--- config.mk ---
export PLATFORM = ihp-sg13g2
export DESIGN_NAME = branch_resolve_unit_flat
export DESIGN_NICKNAME = d
export VERILOG_FILES = /design/src/rtl/branch_resolve_unit_if.sv /design/src/rtl/branch_resolve_unit.sv /design/src/flat_wrapper.sv
export SDC_FILE = /design/constraint.sdc
export NUM_CORES = 1
export LEC_CHECK = 0
export BUFFER_PORTS_ARGS = -buffer_cell sg13g2_buf_2
export CAP_MARGIN = 20
export CORE_UTILIZATION = 63
export CTS_CLUSTER_DIAMETER = 30
export DETAILED_ROUTE_END_ITERATION = 7
export PLACE_DENSITY = 0.95
export RECOVER_POWER = 100
export SYNTH_ARGS = -nofsm -noshare
export SYNTH_HDL_FRONTEND = slang
export SYNTH_SLANG_ARGS = --single-unit
--- constraint.sdc ---
create_clock -name clk -period 8.1 [get_ports clk]
set_input_delay 1.62 -clock clk [delete_from_list [all_inputs] [get_ports clk]]
set_output_delay 1.62 -clock clk [all_outputs]
set_load 0.05 [all_outputs]
--- src/rtl/branch_resolve_unit_if.sv ---
// Issue/result bus of the branch resolve unit.
//   in_*  : op from issue (valid/ready), operands, fetch prediction, ROB tag
//   out_* : resolved result to writeback/redirect (valid/ready)
// master = issue/writeback side, slave = branch_resolve_unit.
interface branch_resolve_unit_if #(
   parameter int XLEN  = 32,
   parameter int TAG_W = 5
);
   logic             in_valid;
   logic             in_ready;
   logic [1:0]       in_op;
   logic [2:0]       in_cmp;
   logic [XLEN-1:0]  in_pc;
   logic [XLEN-1:0]  in_rs1;
   logic [XLEN-1:0]  in_rs2;
   logic [XLEN-1:0]  in_imm;
   logic             in_pred_taken;
   logic [XLEN-1:0]  in_pred_target;
   logic [TAG_W-1:0] in_tag;

   logic             out_valid;
   logic             out_ready;
   logic [TAG_W-1:0] out_tag;
   logic             out_taken;
   logic [XLEN-1:0]  out_next_pc;
   logic [XLEN-1:0]  out_link;
   logic             out_mispredict;
   logic             out_misaligned;

   modport master (
      output in_valid, in_op, in_cmp, in_pc, in_rs1, in_rs2, in_imm,
             in_pred_taken, in_pred_target, in_tag, out_ready,
      input  in_ready, out_valid, out_tag, out_taken, out_next_pc, out_link,
             out_mispredict, out_misaligned
   );

   modport slave (
      input  in_valid, in_op, in_cmp, in_pc, in_rs1, in_rs2, in_imm,
             in_pred_taken, in_pred_target, in_tag, out_ready,
      output in_ready, out_valid, out_tag, out_taken, out_next_pc, out_link,
             out_mispredict, out_misaligned
   );
endinterface

--- src/rtl/branch_resolve_unit.sv ---
// Two-stage branch/JAL/JALR resolve unit.
//   S1 registers the issued op, S2 registers the resolved result.
// Ports:
//   clk, rst            : clock, synchronous active-high reset
//   flush               : kill every in-flight op
//   bus (slave)         : issue handshake in, result handshake out
//   perf_branches       : resolved ops delivered
//   perf_mispredicts    : delivered ops that needed a redirect
// Compare encoding {unsigned_cmp, branch_cond}: cond 00 EQ, 01 NE, 10 LT, 11 GE;
// unsigned_cmp selects LTU/GEU and is ignored for EQ/NE.

module branch_compare #(
   parameter int XLEN = 32
) (
   input  logic [XLEN-1:0] a_i,
   input  logic [XLEN-1:0] b_i,
   input  logic            unsigned_i,
   input  logic [1:0]      cond_i,
   output logic            taken_o
);
   logic lt;

   assign lt = unsigned_i ? (a_i < b_i) : ($signed(a_i) < $signed(b_i));

   always_comb begin
      case (cond_i)
         2'b00:   taken_o = (a_i == b_i);
         2'b01:   taken_o = (a_i != b_i);
         2'b10:   taken_o = lt;
         default: taken_o = !lt;
      endcase
   end
endmodule

module branch_resolve_unit #(
   parameter int XLEN  = 32,
   parameter int TAG_W = 5
) (
   input  logic                 clk,
   input  logic                 rst,
   input  logic                 flush,
   branch_resolve_unit_if.slave bus,
   output logic [31:0]          perf_branches,
   output logic [31:0]          perf_mispredicts
);
   localparam logic [1:0] OP_JAL  = 2'b01;
   localparam logic [1:0] OP_JALR = 2'b10;

   typedef struct packed {
      logic       unsigned_cmp;
      logic [1:0] branch_cond;
   } branch_compare_params_t;

   typedef struct packed {
      logic [1:0]             op;
      branch_compare_params_t cmp;
      logic [XLEN-1:0]        pc;
      logic [XLEN-1:0]        rs1;
      logic [XLEN-1:0]        rs2;
      logic [XLEN-1:0]        imm;
      logic                   pred_taken;
      logic [XLEN-1:0]        pred_target;
      logic [TAG_W-1:0]       tag;
   } s1_t;

   typedef struct packed {
      logic [TAG_W-1:0] tag;
      logic             taken;
      logic [XLEN-1:0]  next_pc;
      logic [XLEN-1:0]  link;
      logic             mispredict;
      logic             misaligned;
   } s2_t;

   logic            s1_valid_q, s1_valid_d;
   logic            s2_valid_q, s2_valid_d;
   s1_t             s1_q, s1_d;
   s2_t             s2_q, s2_d, s2_eval;
   logic [31:0]     perf_br_q, perf_br_d;
   logic [31:0]     perf_mp_q, perf_mp_d;
   logic            s1_advance, in_ready, out_fire, cmp_taken;
   logic [XLEN-1:0] tgt_sum, target;

   assign s1_advance = s1_valid_q && (!s2_valid_q || bus.out_ready);
   assign in_ready   = !s1_valid_q || s1_advance;
   // A result handshaked on a flush cycle is delivered but not counted.
   assign out_fire   = s2_valid_q && bus.out_ready && !flush;

   branch_compare #(.XLEN(XLEN)) u_cmp (
      .a_i        (s1_q.rs1),
      .b_i        (s1_q.rs2),
      .unsigned_i (s1_q.cmp.unsigned_cmp),
      .cond_i     (s1_q.cmp.branch_cond),
      .taken_o    (cmp_taken)
   );

   // Resolve the op sitting in S1.
   always_comb begin
      s2_eval = '0;
      s2_eval.tag   = s1_q.tag;
      // Reserved op code resolves like a conditional branch.
      s2_eval.taken = (s1_q.op == OP_JAL) || (s1_q.op == OP_JALR) || cmp_taken;
      tgt_sum = ((s1_q.op == OP_JALR) ? s1_q.rs1 : s1_q.pc) + s1_q.imm;
      target  = tgt_sum;
      if (s1_q.op == OP_JALR) target[0] = 1'b0;
      s2_eval.link       = s1_q.pc + XLEN'(4);
      s2_eval.next_pc    = s2_eval.taken ? target : s2_eval.link;
      s2_eval.misaligned = s2_eval.taken && target[1];
      // A misaligned target traps instead of redirecting.
      s2_eval.mispredict = !s2_eval.misaligned &&
                           ((s2_eval.taken != s1_q.pred_taken) ||
                            (s2_eval.taken && (target != s1_q.pred_target)));
   end

   always_comb begin
      s1_valid_d = s1_valid_q;
      s1_d       = s1_q;
      s2_valid_d = s2_valid_q;
      s2_d       = s2_q;
      perf_br_d  = perf_br_q;
      perf_mp_d  = perf_mp_q;

      if (in_ready) begin
         s1_valid_d = bus.in_valid;
         if (bus.in_valid) begin
            s1_d.op                   = bus.in_op;
            s1_d.cmp.unsigned_cmp     = bus.in_cmp[2];
            s1_d.cmp.branch_cond      = bus.in_cmp[1:0];
            s1_d.pc                   = bus.in_pc;
            s1_d.rs1                  = bus.in_rs1;
            s1_d.rs2                  = bus.in_rs2;
            s1_d.imm                  = bus.in_imm;
            s1_d.pred_taken           = bus.in_pred_taken;
            s1_d.pred_target          = bus.in_pred_target;
            s1_d.tag                  = bus.in_tag;
         end
      end

      // S2 is free when empty or draining this cycle; it then takes whatever S1 holds.
      if (!s2_valid_q || bus.out_ready) begin
         s2_valid_d = s1_valid_q;
         if (s1_valid_q) s2_d = s2_eval;
      end

      if (out_fire) begin
         perf_br_d = perf_br_q + 32'd1;
         if (s2_q.mispredict) perf_mp_d = perf_mp_q + 32'd1;
      end

      if (flush) begin
         s1_valid_d = 1'b0;
         s2_valid_d = 1'b0;
      end
   end

   always_ff @(posedge clk) begin
      if (rst) begin
         s1_valid_q <= 1'b0;
         s2_valid_q <= 1'b0;
         s1_q       <= '0;
         s2_q       <= '0;
         perf_br_q  <= '0;
         perf_mp_q  <= '0;
      end else begin
         s1_valid_q <= s1_valid_d;
         s2_valid_q <= s2_valid_d;
         s1_q       <= s1_d;
         s2_q       <= s2_d;
         perf_br_q  <= perf_br_d;
         perf_mp_q  <= perf_mp_d;
      end
   end

   assign bus.in_ready       = in_ready;
   assign bus.out_valid      = s2_valid_q;
   assign bus.out_tag        = s2_q.tag;
   assign bus.out_taken      = s2_q.taken;
   assign bus.out_next_pc    = s2_q.next_pc;
   assign bus.out_link       = s2_q.link;
   assign bus.out_mispredict = s2_q.mispredict;
   assign bus.out_misaligned = s2_q.misaligned;
   assign perf_branches      = perf_br_q;
   assign perf_mispredicts   = perf_mp_q;
endmodule
--- src/flat_wrapper.sv ---
// flat-port wrapper written by rule: the top's interface ports become plain ports
module branch_resolve_unit_flat 
#(
   parameter int XLEN  = 32,
   parameter int TAG_W = 5
)
  (clk, rst, flush, perf_branches, perf_mispredicts, bus_in_valid, bus_in_op, bus_in_cmp, bus_in_pc, bus_in_rs1, bus_in_rs2, bus_in_imm, bus_in_pred_taken, bus_in_pred_target, bus_in_tag, bus_out_ready, bus_in_ready, bus_out_valid, bus_out_tag, bus_out_taken, bus_out_next_pc, bus_out_link, bus_out_mispredict, bus_out_misaligned);
  branch_resolve_unit_if #(.XLEN(XLEN), .TAG_W(TAG_W)) bus_i ();
  input  logic clk;
  input  logic rst;
  input  logic flush;
  output logic [31:0] perf_branches;
  output logic [31:0] perf_mispredicts;
  input wire logic [$bits(bus_i.in_valid)-1:0] bus_in_valid;
  input wire logic [$bits(bus_i.in_op)-1:0] bus_in_op;
  input wire logic [$bits(bus_i.in_cmp)-1:0] bus_in_cmp;
  input wire logic [$bits(bus_i.in_pc)-1:0] bus_in_pc;
  input wire logic [$bits(bus_i.in_rs1)-1:0] bus_in_rs1;
  input wire logic [$bits(bus_i.in_rs2)-1:0] bus_in_rs2;
  input wire logic [$bits(bus_i.in_imm)-1:0] bus_in_imm;
  input wire logic [$bits(bus_i.in_pred_taken)-1:0] bus_in_pred_taken;
  input wire logic [$bits(bus_i.in_pred_target)-1:0] bus_in_pred_target;
  input wire logic [$bits(bus_i.in_tag)-1:0] bus_in_tag;
  input wire logic [$bits(bus_i.out_ready)-1:0] bus_out_ready;
  output wire logic [$bits(bus_i.in_ready)-1:0] bus_in_ready;
  output wire logic [$bits(bus_i.out_valid)-1:0] bus_out_valid;
  output wire logic [$bits(bus_i.out_tag)-1:0] bus_out_tag;
  output wire logic [$bits(bus_i.out_taken)-1:0] bus_out_taken;
  output wire logic [$bits(bus_i.out_next_pc)-1:0] bus_out_next_pc;
  output wire logic [$bits(bus_i.out_link)-1:0] bus_out_link;
  output wire logic [$bits(bus_i.out_mispredict)-1:0] bus_out_mispredict;
  output wire logic [$bits(bus_i.out_misaligned)-1:0] bus_out_misaligned;
  assign bus_i.in_valid = bus_in_valid;
  assign bus_i.in_op = bus_in_op;
  assign bus_i.in_cmp = bus_in_cmp;
  assign bus_i.in_pc = bus_in_pc;
  assign bus_i.in_rs1 = bus_in_rs1;
  assign bus_i.in_rs2 = bus_in_rs2;
  assign bus_i.in_imm = bus_in_imm;
  assign bus_i.in_pred_taken = bus_in_pred_taken;
  assign bus_i.in_pred_target = bus_in_pred_target;
  assign bus_i.in_tag = bus_in_tag;
  assign bus_i.out_ready = bus_out_ready;
  assign bus_in_ready = bus_i.in_ready;
  assign bus_out_valid = bus_i.out_valid;
  assign bus_out_tag = bus_i.out_tag;
  assign bus_out_taken = bus_i.out_taken;
  assign bus_out_next_pc = bus_i.out_next_pc;
  assign bus_out_link = bus_i.out_link;
  assign bus_out_mispredict = bus_i.out_mispredict;
  assign bus_out_misaligned = bus_i.out_misaligned;
  branch_resolve_unit #(.XLEN(XLEN), .TAG_W(TAG_W)) u_core (.clk(clk), .rst(rst), .flush(flush), .bus(bus_i), .perf_branches(perf_branches), .perf_mispredicts(perf_mispredicts));
endmodule
* Word-level counts from Yosys, hierarchy flattened
Index checks and enable logic that the tools add are counted.
Word-level totals: register bits 309, latch bits 0, memory bits (writable) 0, bits in read-only memories 0, bits of input ports 176, output and inout port bits 138, memories 0
Operators by class: add/subtract/negate cells 4, $mul 0, divide/modulo/power cells 0, magnitude comparators 2, equality and inequality tests 8, shifts and indexed selects 0, muxes and demuxes 5, bitwise operators 0, reduce and logical (&&, ||, !) cells 21
Operator list (number):
- 32-bit by 1-bit adder with 32-bit output, second input constant | 2
- 32-bit less-than comparator | 2
- 32-bit 2-to-1 mux | 2
- 32-bit != test | 2
- 32-bit by 3-bit adder with 32-bit output, second input constant | 1
- 32-bit adder | 1
- 32-bit == test | 1
- 1-bit logical AND | 6
- 2-bit AND reduction | 3
- 1-bit zero test | 5
- 1-bit logical OR | 5
- 2-bit by 1-bit == test with 1-bit output, second input constant | 2
- 2-bit == test, second input constant | 2
- 1-bit one-hot mux with 3 select lines | 1
- 2-bit zero test | 1
- 1-bit 2-to-1 mux | 2
- 2-bit OR reduction | 1
- 1-bit != test | 1

* Logic depth before layout (Yosys ltp)
Gate-level depths: netlist of the first run.
depth after elaboration 8, mapped depth 24, depth with buffers taken out 14

* By module
From an unflattened synthesis of the first run, not the netlist that was laid out.
Unflattened totals: cell total of the unflattened synthesis 2402, area total of the unflattened synthesis 34451.5 µm²
By module, submodules not included:
- branch_resolve_unit | instances 1, cells each 2176, area each 32221.7 µm², sequential area each 15137.5 µm²
- branch_compare | instances 1, cells each 226, area each 2229.8 µm², sequential area each 0.0 µm²

* Worst setup path before layout of the first run
OpenSTA, ideal clock, no wires.
path type input -> register, from input port flush, to register u_core.perf_mp_q[31], in the netlist u_core.perf_mispredicts[31], library setup time 0.121 ns, arrival time 4.023 ns, data required time 7.979 ns, path slack 3.956 ns, stages 19, path buffers 5, path through nand3b_1 buf_4 nor4_2 and4_1 buf_2 nand4_1 buf_4 nor4_2 nand4_1 buf_4 nor4_2 nand4_1 nor4_2 and2_1 buf_8 nand4_1 or2_1 xor2_1 nor2_2
Between the ends: word-level cells in the longest chain between the ends 3
Ends and longest elaborated chain:
- start, declared | RTL line flat_wrapper.sv:11 | input logic flush;
- 1-bit zero test | RTL line branch_resolve_unit.sv:87 | assign out_fire = s2_valid_q && bus.out_ready && !flush;
- 1-bit logical AND | RTL line branch_resolve_unit.sv:87
- 2-bit AND reduction (no source line)
- end signal, assigned | RTL line branch_resolve_unit.sv:170 | perf_mp_q <= perf_mp_d;
- end, declared | RTL line branch_resolve_unit.sv:80 | logic [31:0] perf_mp_q, perf_mp_d;
No other way between the ends. A chain may end at the register's enable or synchronous reset.

* Worst setup path after layout of the first run
Ends and elaborated chain as after synthesis.

==> results of run 1 <==
## cell type report
| type | instances | area share |
|---|---|---|
| clock buffer | 128 | 0.1238 |
| clock inverter | 48 | 0.007328 |
| inverter | 71 | 0.008768 |
| multi-input combinational | 1760 | 0.3824 |
| sequential | 309 | 0.3434 |
| tie | 309 | 0.05088 |
| timing repair buffer | 463 | 0.08332 |
## worst max-delay path, cell delays in order
cell and delay [ns]:
buf_1 0.08, nand3b_1 0.30, nor4_1 0.44, and4_1 0.29, nand4_1 0.31, nor4_1 0.33, nand4_1 0.35, nor4_1 0.32
nand4_1 0.27, nor4_1 0.31, and2_1 0.21, nand4_1 0.23, or2_1 0.18, xor2_1 0.11, nor2_2 0.05
## power groups by stage
stage          clock network [mW]  registers [mW]  logic (mW)
3_3_place_gp                    0            2.19       0.367
2_1_floorplan                   0            2.19       0.273
5_1_grt                      3.01            2.19       0.443
3_5_place_dp                    0            2.19       0.384
6_report                     2.94            2.18       0.412
4_1_cts                      2.93            2.18       0.399
## final timing paths
kind	to	slack [ns]	cells past startpoint
max reg2reg	u_core.bus.out_next_pc[31]$_SDFFE_PP0P_	3.48	21
min reg2reg	u_core.bus.out_next_pc[7]$_SDFFE_PP0P_	0.29	2
min	u_core.bus.out_next_pc[7]$_SDFFE_PP0P_	0.29	2
max	u_core.perf_mispredicts[31]$_SDFFE_PP0P_	2.95	15
## cells in the final DEF (no fill, tap or decap), drive strengths merged
| master | netlist | layout |
|---|---|---|
| nor4 | 30 | 30 |
| buf | 279 | 591 |
| nor3 | 81 | 81 |
| nor2b | 42 | 42 |
| or2 | 28 | 28 |
| xor2 | 69 | 69 |
| and3 | 13 | 13 |
| nand3 | 58 | 58 |
| mux2 | 78 | 78 |
| a21oi | 250 | 250 |
| and4 | 12 | 12 |
| or4 | 7 | 7 |
| or3 | 11 | 11 |
| a21o | 14 | 14 |
| nand4 | 33 | 33 |
| inv | 71 | 119 |
| and2 | 41 | 41 |
| tiehi | 1 | 309 |
| xnor2 | 110 | 110 |
| o21ai | 66 | 66 |
| dfrbpq | 309 | 309 |
| a22oi | 13 | 13 |
| nand3b | 7 | 7 |
| nand2b | 37 | 37 |
| a221oi | 22 | 22 |
| nor2 | 258 | 258 |
| nand2 | 480 | 480 |
## through the flow
stage                       util  setup WS, ns  hold WS, ns  instances  power [mW]
after floorplan                -         3.956       0.2733       2728       2.461
after global placement    0.7151         3.508       0.2802       2912       2.557
after detailed placement  0.7151         3.239       0.2875       2912       2.578
after CTS                 0.8222         3.453       0.2807       3088       5.512
after global routing      0.8160         2.643       0.2965       3088       5.638
final                     0.8160         2.949       0.2900       3088       5.534
## cell families after synthesis
family / after synthesis / share of synthesized area
AOI/OAI and AO/OA: 365 / 0.1012
buffers and inverters: 350 / 0.07542
other: 1 / 0.0002092
xor gates and xnor gates: 179 / 0.07490
and+or+nand+nor: 1138 / 0.2711
DFF: 309 / 0.4364
muxes: 78 / 0.04080
## synthesized netlist by cell type
master / n
nor4_1: 24
nor4_2: 6
and4_1: 12
or2_1: 28
nor2b_1: 41
tiehi: 1
and3_1: 13
nand4_1: 33
xor2_1: 69
a21oi_2: 1
nor3_1: 79
a21o_1: 14
nor3_2: 2
nand2_1: 480
buf_1: 237
nand3_1: 58
and2_1: 41
nand3b_1: 7
inv_1: 71
mux2_1: 78
nor2b_2: 1
xnor2_1: 110
or4_1: 7
buf_8: 7
nor2_1: 256
a21oi_1: 249
dfrbpq_1: 309
a221oi_1: 22
buf_2: 30
buf_4: 5
nand2b_1: 37
or3_1: 11
o21ai_1: 66
a22oi_1: 13
nor2_2: 2
## registers in the layout, indices dropped and copies added, names as in the netlist, 5 cells and up
signal                   cells
u_core.bus.out_link         32
u_core.perf_mispredicts     32
u_core.bus.out_next_pc      32
u_core.s1_q                171
u_core.perf_branches        32
u_core.bus.out_tag           5
## routing by layer
| layer | vias to the layer above | track usage | part of all wire |
|---|---|---|---|
| Metal3 | 1436 | 0.2350 | 0.41 |
| Metal5 | - | 0 | 0.0028 |
| Metal4 | 34 | 0.02828 | 0.12 |
| Metal1 | 9081 | - | - |
| Metal2 | 9167 | 0.4125 | 0.47 |
==> flow_summary.yaml, run 1 <==
timing:
  worst_slew_pin_slew_ns: 0.5175
  relSlewSlack: 0.7936
  fanout_violations: 1
  fin_skew_ns: 0.01075
  rsz0062_at_grt: "false"
  finalHoldViolCount: 0
  setup_viol: 0
  slew_viol_final: 0
  max_freq_ghz: 0.1941
  fin_crit_ns: 5.151
  period_share: 0.6360
  tns_ns: 0
place:
  gp_congestion: 0.5595
  placed_area_um2: 38620
  dp_hpwl_mm: 66.45
  port_buffers: 313
setup_path:
  cp-end-kind: "flip-flop"
  cp.arrival_ns: 5.43
  worst-path-max-fanout: 6
  start_kind: "input pin"
  path_class: "input pin to flip-flop"
  r2r_start: "u_core.s1_q[170]$_SDFFE_PP0P_"
  crit_start: "flush"
  required_ns: 8.38
power:
  power_switching_mw: 1.077
  p_sw_frac: 0.1946
  ir_worst_vdd_mv: 3.921
  p_clk_frac: 0.531
  pwr-share-comb: 0.074
  power.density_nw_per_um2: 125.6
  p_int_mw: 4.456
  power_frac_seq: 0.395
  p_leak_nw: 996.7
floorplanning:
  fp.dieH_um: 269.7
  initial_core_util: 0.6423
  placementRows: 61
  dieArea_um2: 72720
  core_um2: 54010
  num_io_pins: 314
  dieWidth_um: 269.7
  taps: 0
routing:
  wire_per_inst_um: 30.01
  drt_iter0_drc: 1918
  drt-total-wl_mm: 92.69
  vias_per_cell: 6.385
  wl_metal4_mm: 10.98
  drtPass1Iterations: 5
  antenna_left: 0
  post-route-drc-count: 0
  wl_metal2_mm: 43.82
  wl_metal3_mm: 37.63
  vias: 19718
synthesis:
  post-synth-top-area-fraction: 0.4364
  syn_inst: 2420
  synth_area_um2: 34690
  ys_seq_area_frac: 0.4364
  ys_ff_latch: 309
  yosys.area.top_type: "dfrbpq_1"
  ys_top_cells_by_area: "dfrbpq_1 44%, nand2_1 10%, a21oi_1 6.5%, nor2_1 5.4%, buf_1 5.0%"
  synth_area_per_cell_um2: 14.34
  yosys_warnings: 1
  synth_cell_type_count: 35
clock_network:
  cts_setup_buffers: 0
  holdBufCountCts: 0
  clock_latency_ns: 0.41
  clockRootBuffer: "buf_8"
  clockBufferDepth: 3
  path_clk_slew_ns: 0.02
  cts_resized: 0
  htreeDepth: 4
  numCtsBuffers: 102
  cts_tree: "built"
  cts_sinks: 309
min_path:
  min-delay-start: "u_core.bus.out_next_pc[7]$_SDFFE_PP0P_"
  hold_path_class: "flip-flop to flip-flop"
final_layout:
  fill_cells: 1906
  drive_gt1_frac: 0.1065
  multi_input_area_um2: 16860
  regArea_um2: 15140
  diodes: 0
  fin_area_um2: 44080
  nNetsFinal: 3192
  syn2layout_area_growth_pct: 27.05
outcome:
  outcome: "finished with violations"
  violations: "fanout limit"
grt:
  grt_pass1_vias: 18919
  track_usage: 0.1637
  grt_max_degree: 17
  grt_antenna_before_repair: 0
  gr-total-overflow: 0
  grt_pass1_wl_mm: 139.2
flow_run:
  drv_cap: 0
No activity file was read; power rests on OpenSTA's default activity.
==> inputs of run 2 (changes only) <==
CORE_UTILIZATION = 58   (was 63)
PLACE_DENSITY = 0.9   (was 0.95)
clock period = 5.2 ns   (was 8.1 ns; I/O delays follow)
==> run 2 against run 1 <==
  * The run still ends with fanout limit unresolved
  * Power is 43% higher
  * Worst hold slack better by 0.0051 ns
  * Final cell count is 0.84% lower
  * Critical path depth stayed put
  * Register-to-register slack worse by 2.4 ns
  * Critical path type unchanged
  * Critical endpoint unchanged
  * Highest routed layer unchanged
==> flow_summary.yaml, run 2 (synthesized netlist as in run 1, its figures left out) <==
final_layout:
  layout_common_cells: "480 x nand2_1, 309 x dfrbpq_1, 309 x tiehi, 290 x buf_1, 257 x nor2_1"
  regMostFlops: "u_core.s1_q"
  diodes: 0
  multi_input_area_um2: 16860
  fin_area_um2: 43220
  fill_cells: 2567
  largest_reg_flops: 171
  drive_gt1_frac: 0.1012
  nNetsFinal: 3186
  layout_commonest_cell: "nand2_1"
  regArea_um2: 15140
  syn2layout_area_growth_pct: 24.58
timing:
  slew_viol_final: 0
  fin_crit_ns: 4.355
  max_freq_ghz: 0.2296
  rsz0062_at_grt: "false"
  fin_skew_ns: 0.01261
  setup_viol: 0
  hold_ws_ns: 0.2951
  worst_slew_pin_slew_ns: 0.4985
  finalHoldViolCount: 0
  tns_ns: 0
  period_share: 0.8376
  fanout_violations: 1
  relSlewSlack: 0.8012
min_path:
  holdPathEnd: "u_core.bus.out_next_pc[28]$_SDFFE_PP0P_"
  holdPathStages: 2
  hold_path_class: "flip-flop to flip-flop"
  min-delay-start: "u_core.bus.out_next_pc[28]$_SDFFE_PP0P_"
setup_path:
  rr_worst_depth: 19
  required_ns: 5.47
  worst-path-max-fanout: 6
  rrSetupSlack_ns: 1.06
  start_kind: "input pin"
  cp.arrival_ns: 4.63
  cp-end-kind: "flip-flop"
  slowest_delay_ns: 0.39
  r2r_start: "u_core.s1_q[170]$_SDFFE_PP0P_"
  path_class: "input pin to flip-flop"
  slowest_stage: "nor4_1"
  r2r-end: "u_core.bus.out_mispredict$_SDFFE_PP0P_"
  crit_chain: "buf_2 -> nand3b_1 -> nor4_1 -> and4_1 -> nand4_1 -> nor4_1 -> nand4_1 -> nor4_1 -> nand4_1 -> nor4_1 -> and2_1 -> nand4_1 -> or2_1 -> xor2_1 -> nor2_2"
routing:
  vias_per_cell: 5.936
  wl_metal3_mm: 35.98
  antenna_left: 0
  post-route-drc-count: 0
  drt_iter0_drc: 1240
  wire_per_inst_um: 26.84
  wl_metal4_mm: 5.665
  wl_metal2_mm: 40.48
  drt-total-wl_mm: 82.18
  vias: 18176
  drtPass1Iterations: 5
  top_layer: "Metal5"
place:
  placed_area_um2: 38630
  gp_congestion: 0.5604
  port_buffers: 313
  dp_hpwl_mm: 65.86
grt:
  grt_max_degree: 17
  grt_antenna_before_repair: 0
  track_usage: 0.1354
  grt_pass1_wl_mm: 123.9
  gr-total-overflow: 0
  grt_pass1_vias: 17866
clock_network:
  cts_resized: 0
  cts_tree: "built"
  holdBufCountCts: 0
  cts_sinks: 309
  cts_setup_buffers: 0
  clockRootBuffer: "buf_8"
  path_clk_slew_ns: 0.02
  htreeDepth: 4
  clockBufferDepth: 3
  numCtsBuffers: 96
  clock_latency_ns: 0.40
outcome:
  violations: "fanout limit"
  outcome: "finished with violations"
flow_run:
  drv_cap: 0
power:
  ir_worst_vdd_mv: 11.13
  power.density_nw_per_um2: 183.4
  p_sw_frac: 0.1887
  p_total_mw: 7.925
  p_leak_nw: 1299
  p_clk_frac: 0.494
  power_switching_mw: 1.495
  power_frac_seq: 0.429
  pwr-share-comb: 0.077
  p_int_mw: 6.428
floorplanning:
  dieWidth_um: 279.6
  taps: 0
  initial_core_util: 0.5881
  fp.dieH_um: 279.6
  placementRows: 64
  num_io_pins: 314
  core_um2: 58990
  dieArea_um2: 78160
==> run 2: changes by cell type in the layout (fill, tap and decap cells not counted), sizes merged <==
cell	change
buf	-21
inv	-5
==> run 2: power groups by stage <==
stage          Clock, mW  Combinational (mW)  Sequential, mW
5_1_grt             4.03               0.667            3.41
4_1_cts             3.92               0.601            3.40
3_5_place_dp           0               0.594            3.42
2_1_floorplan          0               0.426            3.41
6_report            3.91               0.612            3.40
3_3_place_gp           0               0.571            3.42
==> run 2: worst max-delay path: cells and delay by family <==
kind,cells,cell delay (ns)
xor gates and xnor gates,1,0.12
buffers and inverters,1,0.07
and+or+nand+nor,13,3.39
==> run 2: cell type report <==
| class | count | area share |
|---|---|---|
| inverter | 71 | 0.008942 |
| clock inverter | 43 | 0.007011 |
| sequential | 309 | 0.3503 |
| clock buffer | 107 | 0.1068 |
| tie | 309 | 0.05189 |
| multi-input combinational | 1760 | 0.3901 |
| timing repair buffer | 463 | 0.08501 |
==> run 2: worst max path at each step <==
stage	from	cells past startpoint	to
5_1_grt	bus_out_ready	15	u_core.perf_mispredicts[31]$_SDFFE_PP0P_
2_1_floorplan	flush	19	u_core.perf_mispredicts[31]$_SDFFE_PP0P_
3_3_place_gp	flush	15	u_core.perf_mispredicts[31]$_SDFFE_PP0P_
4_1_cts	u_core.s1_q[170]$_SDFFE_PP0P_	19	u_core.bus.out_mispredict$_SDFFE_PP0P_
3_5_place_dp	flush	15	u_core.perf_mispredicts[31]$_SDFFE_PP0P_
6_report	flush	15	u_core.perf_mispredicts[31]$_SDFFE_PP0P_
==> run 2: metrics by stage <==
stage / utilization / setup slack (ns) / instances
after global placement: 0.6548 / 1.150 / 2912
after CTS: 0.7382 / 1.251 / 3062
after global routing: 0.7327 / 0.6097 / 3062
final: 0.7327 / 0.8445 / 3062
after floorplan: - / 1.636 / 2728
after detailed placement: 0.6548 / 0.9630 / 2912
==> run 2: layer usage <==
metal | GRT usage | vias to the layer above
Metal3 | 0.2122 | 801
Metal2 | 0.3304 | 8306
Metal5 | 0 | -
Metal4 | 0.01130 | 4
Metal1 | - | 9065
==> inputs of run 3 (changes only) <==
clock period = 4.21 ns   (was 5.2 ns; I/O delays follow)
==> run 3 against run 2 <==
  * The run still ends with fanout limit unresolved
  * Flip-flop and latch count unchanged
  * Clock skew decreased by 0.0020 ns
  * Combinational power increased by 26%
  * Worst hold slack got worse by 0.0065 ns
  * Critical endpoint unchanged
  * Power increased by 34%
  * Non-clock buffer count increased by 6
  * Sequential share of layout area decreased by 0.79 points
  * First-iteration DRC count increased by 19%
  * Register-to-register slack got worse by 0.61 ns
==> flow_summary.yaml, run 3 (synthesized netlist as in run 1, its figures left out) <==
outcome:
  outcome: "finished with violations"
  violations: "fanout limit"
floorplanning:
  taps: 0
  placementRows: 64
  num_io_pins: 314
  dieWidth_um: 279.6
  initial_core_util: 0.5881
  fp.dieH_um: 279.6
  core_um2: 58990
  dieArea_um2: 78160
place:
  gp_congestion: 0.5585
  port_buffers: 313
  placed_area_um2: 38690
  dp_hpwl_mm: 66.23
clock_network:
  cts_sinks: 309
  clockBufferDepth: 3
  path_clk_slew_ns: 0.02
  htreeDepth: 4
  cts_setup_buffers: 0
  clockRootBuffer: "buf_8"
  cts_tree: "built"
  clock_latency_ns: 0.41
  numCtsBuffers: 102
  cts_resized: 0
  holdBufCountCts: 0
final_layout:
  drive_gt1_frac: 0.1073
  layout_common_cells: "480 x nand2_1, 309 x dfrbpq_1, 309 x tiehi, 294 x buf_1, 258 x nor2_1"
  fin_area_um2: 44210
  diodes: 0
  fill_cells: 2409
  post-route-util: 0.7495
  nNetsFinal: 3198
  largest_reg_flops: 171
  regMostFlops: "u_core.s1_q"
  layout_commonest_cell: "nand2_1"
  syn2layout_area_growth_pct: 27.45
min_path:
  hold_path_class: "flip-flop to flip-flop"
  min-delay-start: "u_core.bus.out_next_pc[29]$_SDFFE_PP0P_"
timing:
  tns_ns: 0
  fin_skew_ns: 0.01061
  max_freq_ghz: 0.2583
  setup_viol: 0
  finalHoldViolCount: 0
  rsz0062_at_grt: "false"
  fanout_violations: 1
  slew_viol_final: 0
  relSlewSlack: 0.8061
  fin_crit_ns: 3.872
  period_share: 0.9196
  worst_slew_pin_slew_ns: 0.4861
routing:
  vias: 18894
  drt-total-wl_mm: 87.65
  antenna_left: 0
  drtPass1Iterations: 5
  wire_per_inst_um: 28.34
  post-route-drc-count: 0
  drt_iter0_drc: 1478
  vias_per_cell: 6.109
grt:
  grt_max_degree: 17
  grt_pass1_wl_mm: 131.8
  track_usage: 0.1447
  grt_pass1_vias: 18374
  gr-total-overflow: 0
  grt_antenna_before_repair: 0
setup_path:
  rrSetupSlack_ns: 0.45
  path_class: "input pin to flip-flop"
  crit_start: "flush"
  r2r-end: "u_core.bus.out_next_pc[31]$_SDFFE_PP0P_"
  cp-end-kind: "flip-flop"
  cp-endpoint: "u_core.perf_mispredicts[31]$_SDFFE_PP0P_"
  rr_worst_depth: 18
  start_kind: "input pin"
  worst-path-max-fanout: 5
  required_ns: 4.46
  r2r_start: "u_core.s1_q[170]$_SDFFE_PP0P_"
  cp.arrival_ns: 4.13
power:
  p_leak_nw: 1279
  ir_worst_vdd_mv: 7.540
  power.density_nw_per_um2: 240.3
flow_run:
  drv_cap: 0
run 3: worst min-delay path by stage:
| stage | endpoint | cells after the start |
|---|---|---|
| after floorplan | u_core.bus.out_tag[0]$_SDFFE_PP0P_ | 2 |
| after global placement | u_core.bus.out_tag[3]$_SDFFE_PP0P_ | 2 |
| after detailed placement | u_core.bus.out_next_pc[29]$_SDFFE_PP0P_ | 2 |
| after CTS | u_core.bus.out_next_pc[29]$_SDFFE_PP0P_ | 2 |
| after global routing | u_core.bus.out_next_pc[29]$_SDFFE_PP0P_ | 2 |
| final | u_core.bus.out_next_pc[29]$_SDFFE_PP0P_ | 2 |
run 3: final cells by class:
class,instances,area (um2),area share
timing repair buffer,469,3736,0.08450
clock buffer,128,5479,0.1239
sequential,309,15140,0.3424
clock inverter,47,330.2,0.007469
tie,309,2243,0.05072
inverter,71,386.5,0.008741
multi-input combinational,1760,16900,0.3823
run 3: routing by layer:
layer | routed length, um | vias to the layer above | global-route usage
Metal1 | - | 9107 | -
Metal5 | 215 | - | 0
Metal2 | 42560 | 8692 | 0.3591
Metal3 | 37340 | 1068 | 0.2202
Metal4 | 7533 | 27 | 0.01417
run 3: per-stage QoR:
step                hold WS (ns)  std cells  power, mW  setup slack, ns
finish                    0.2886       3093      10.62           0.3384
global route              0.3074       3093      10.85           0.1405
CTS                       0.2944       3093      10.60           0.5561
detailed placement        0.2887       2918      4.960           0.3683
global placement          0.2805       2918      4.926           0.5383
floorplan                 0.2733       2728      4.734           0.8438
run 3: where the power goes:
part           internal [mW]  switching [mW]
Sequential              4.11          0.0915
Combinational          0.291           0.478
Clock                   4.19            1.46
Total                   8.59            2.03
run 3: worst max-delay path, stage by stage:
cell      delay, ns
buf_2          0.07
nand3b_1       0.12
nor4_1         0.37
and4_1         0.30
nand4_1        0.35
nor4_2         0.25
nand4_1        0.33
nor4_2         0.23
nand4_1        0.24
nor4_2         0.20
and2_1         0.20
nand4_1        0.19
or2_1          0.15
xor2_1         0.12
nor2_1         0.14
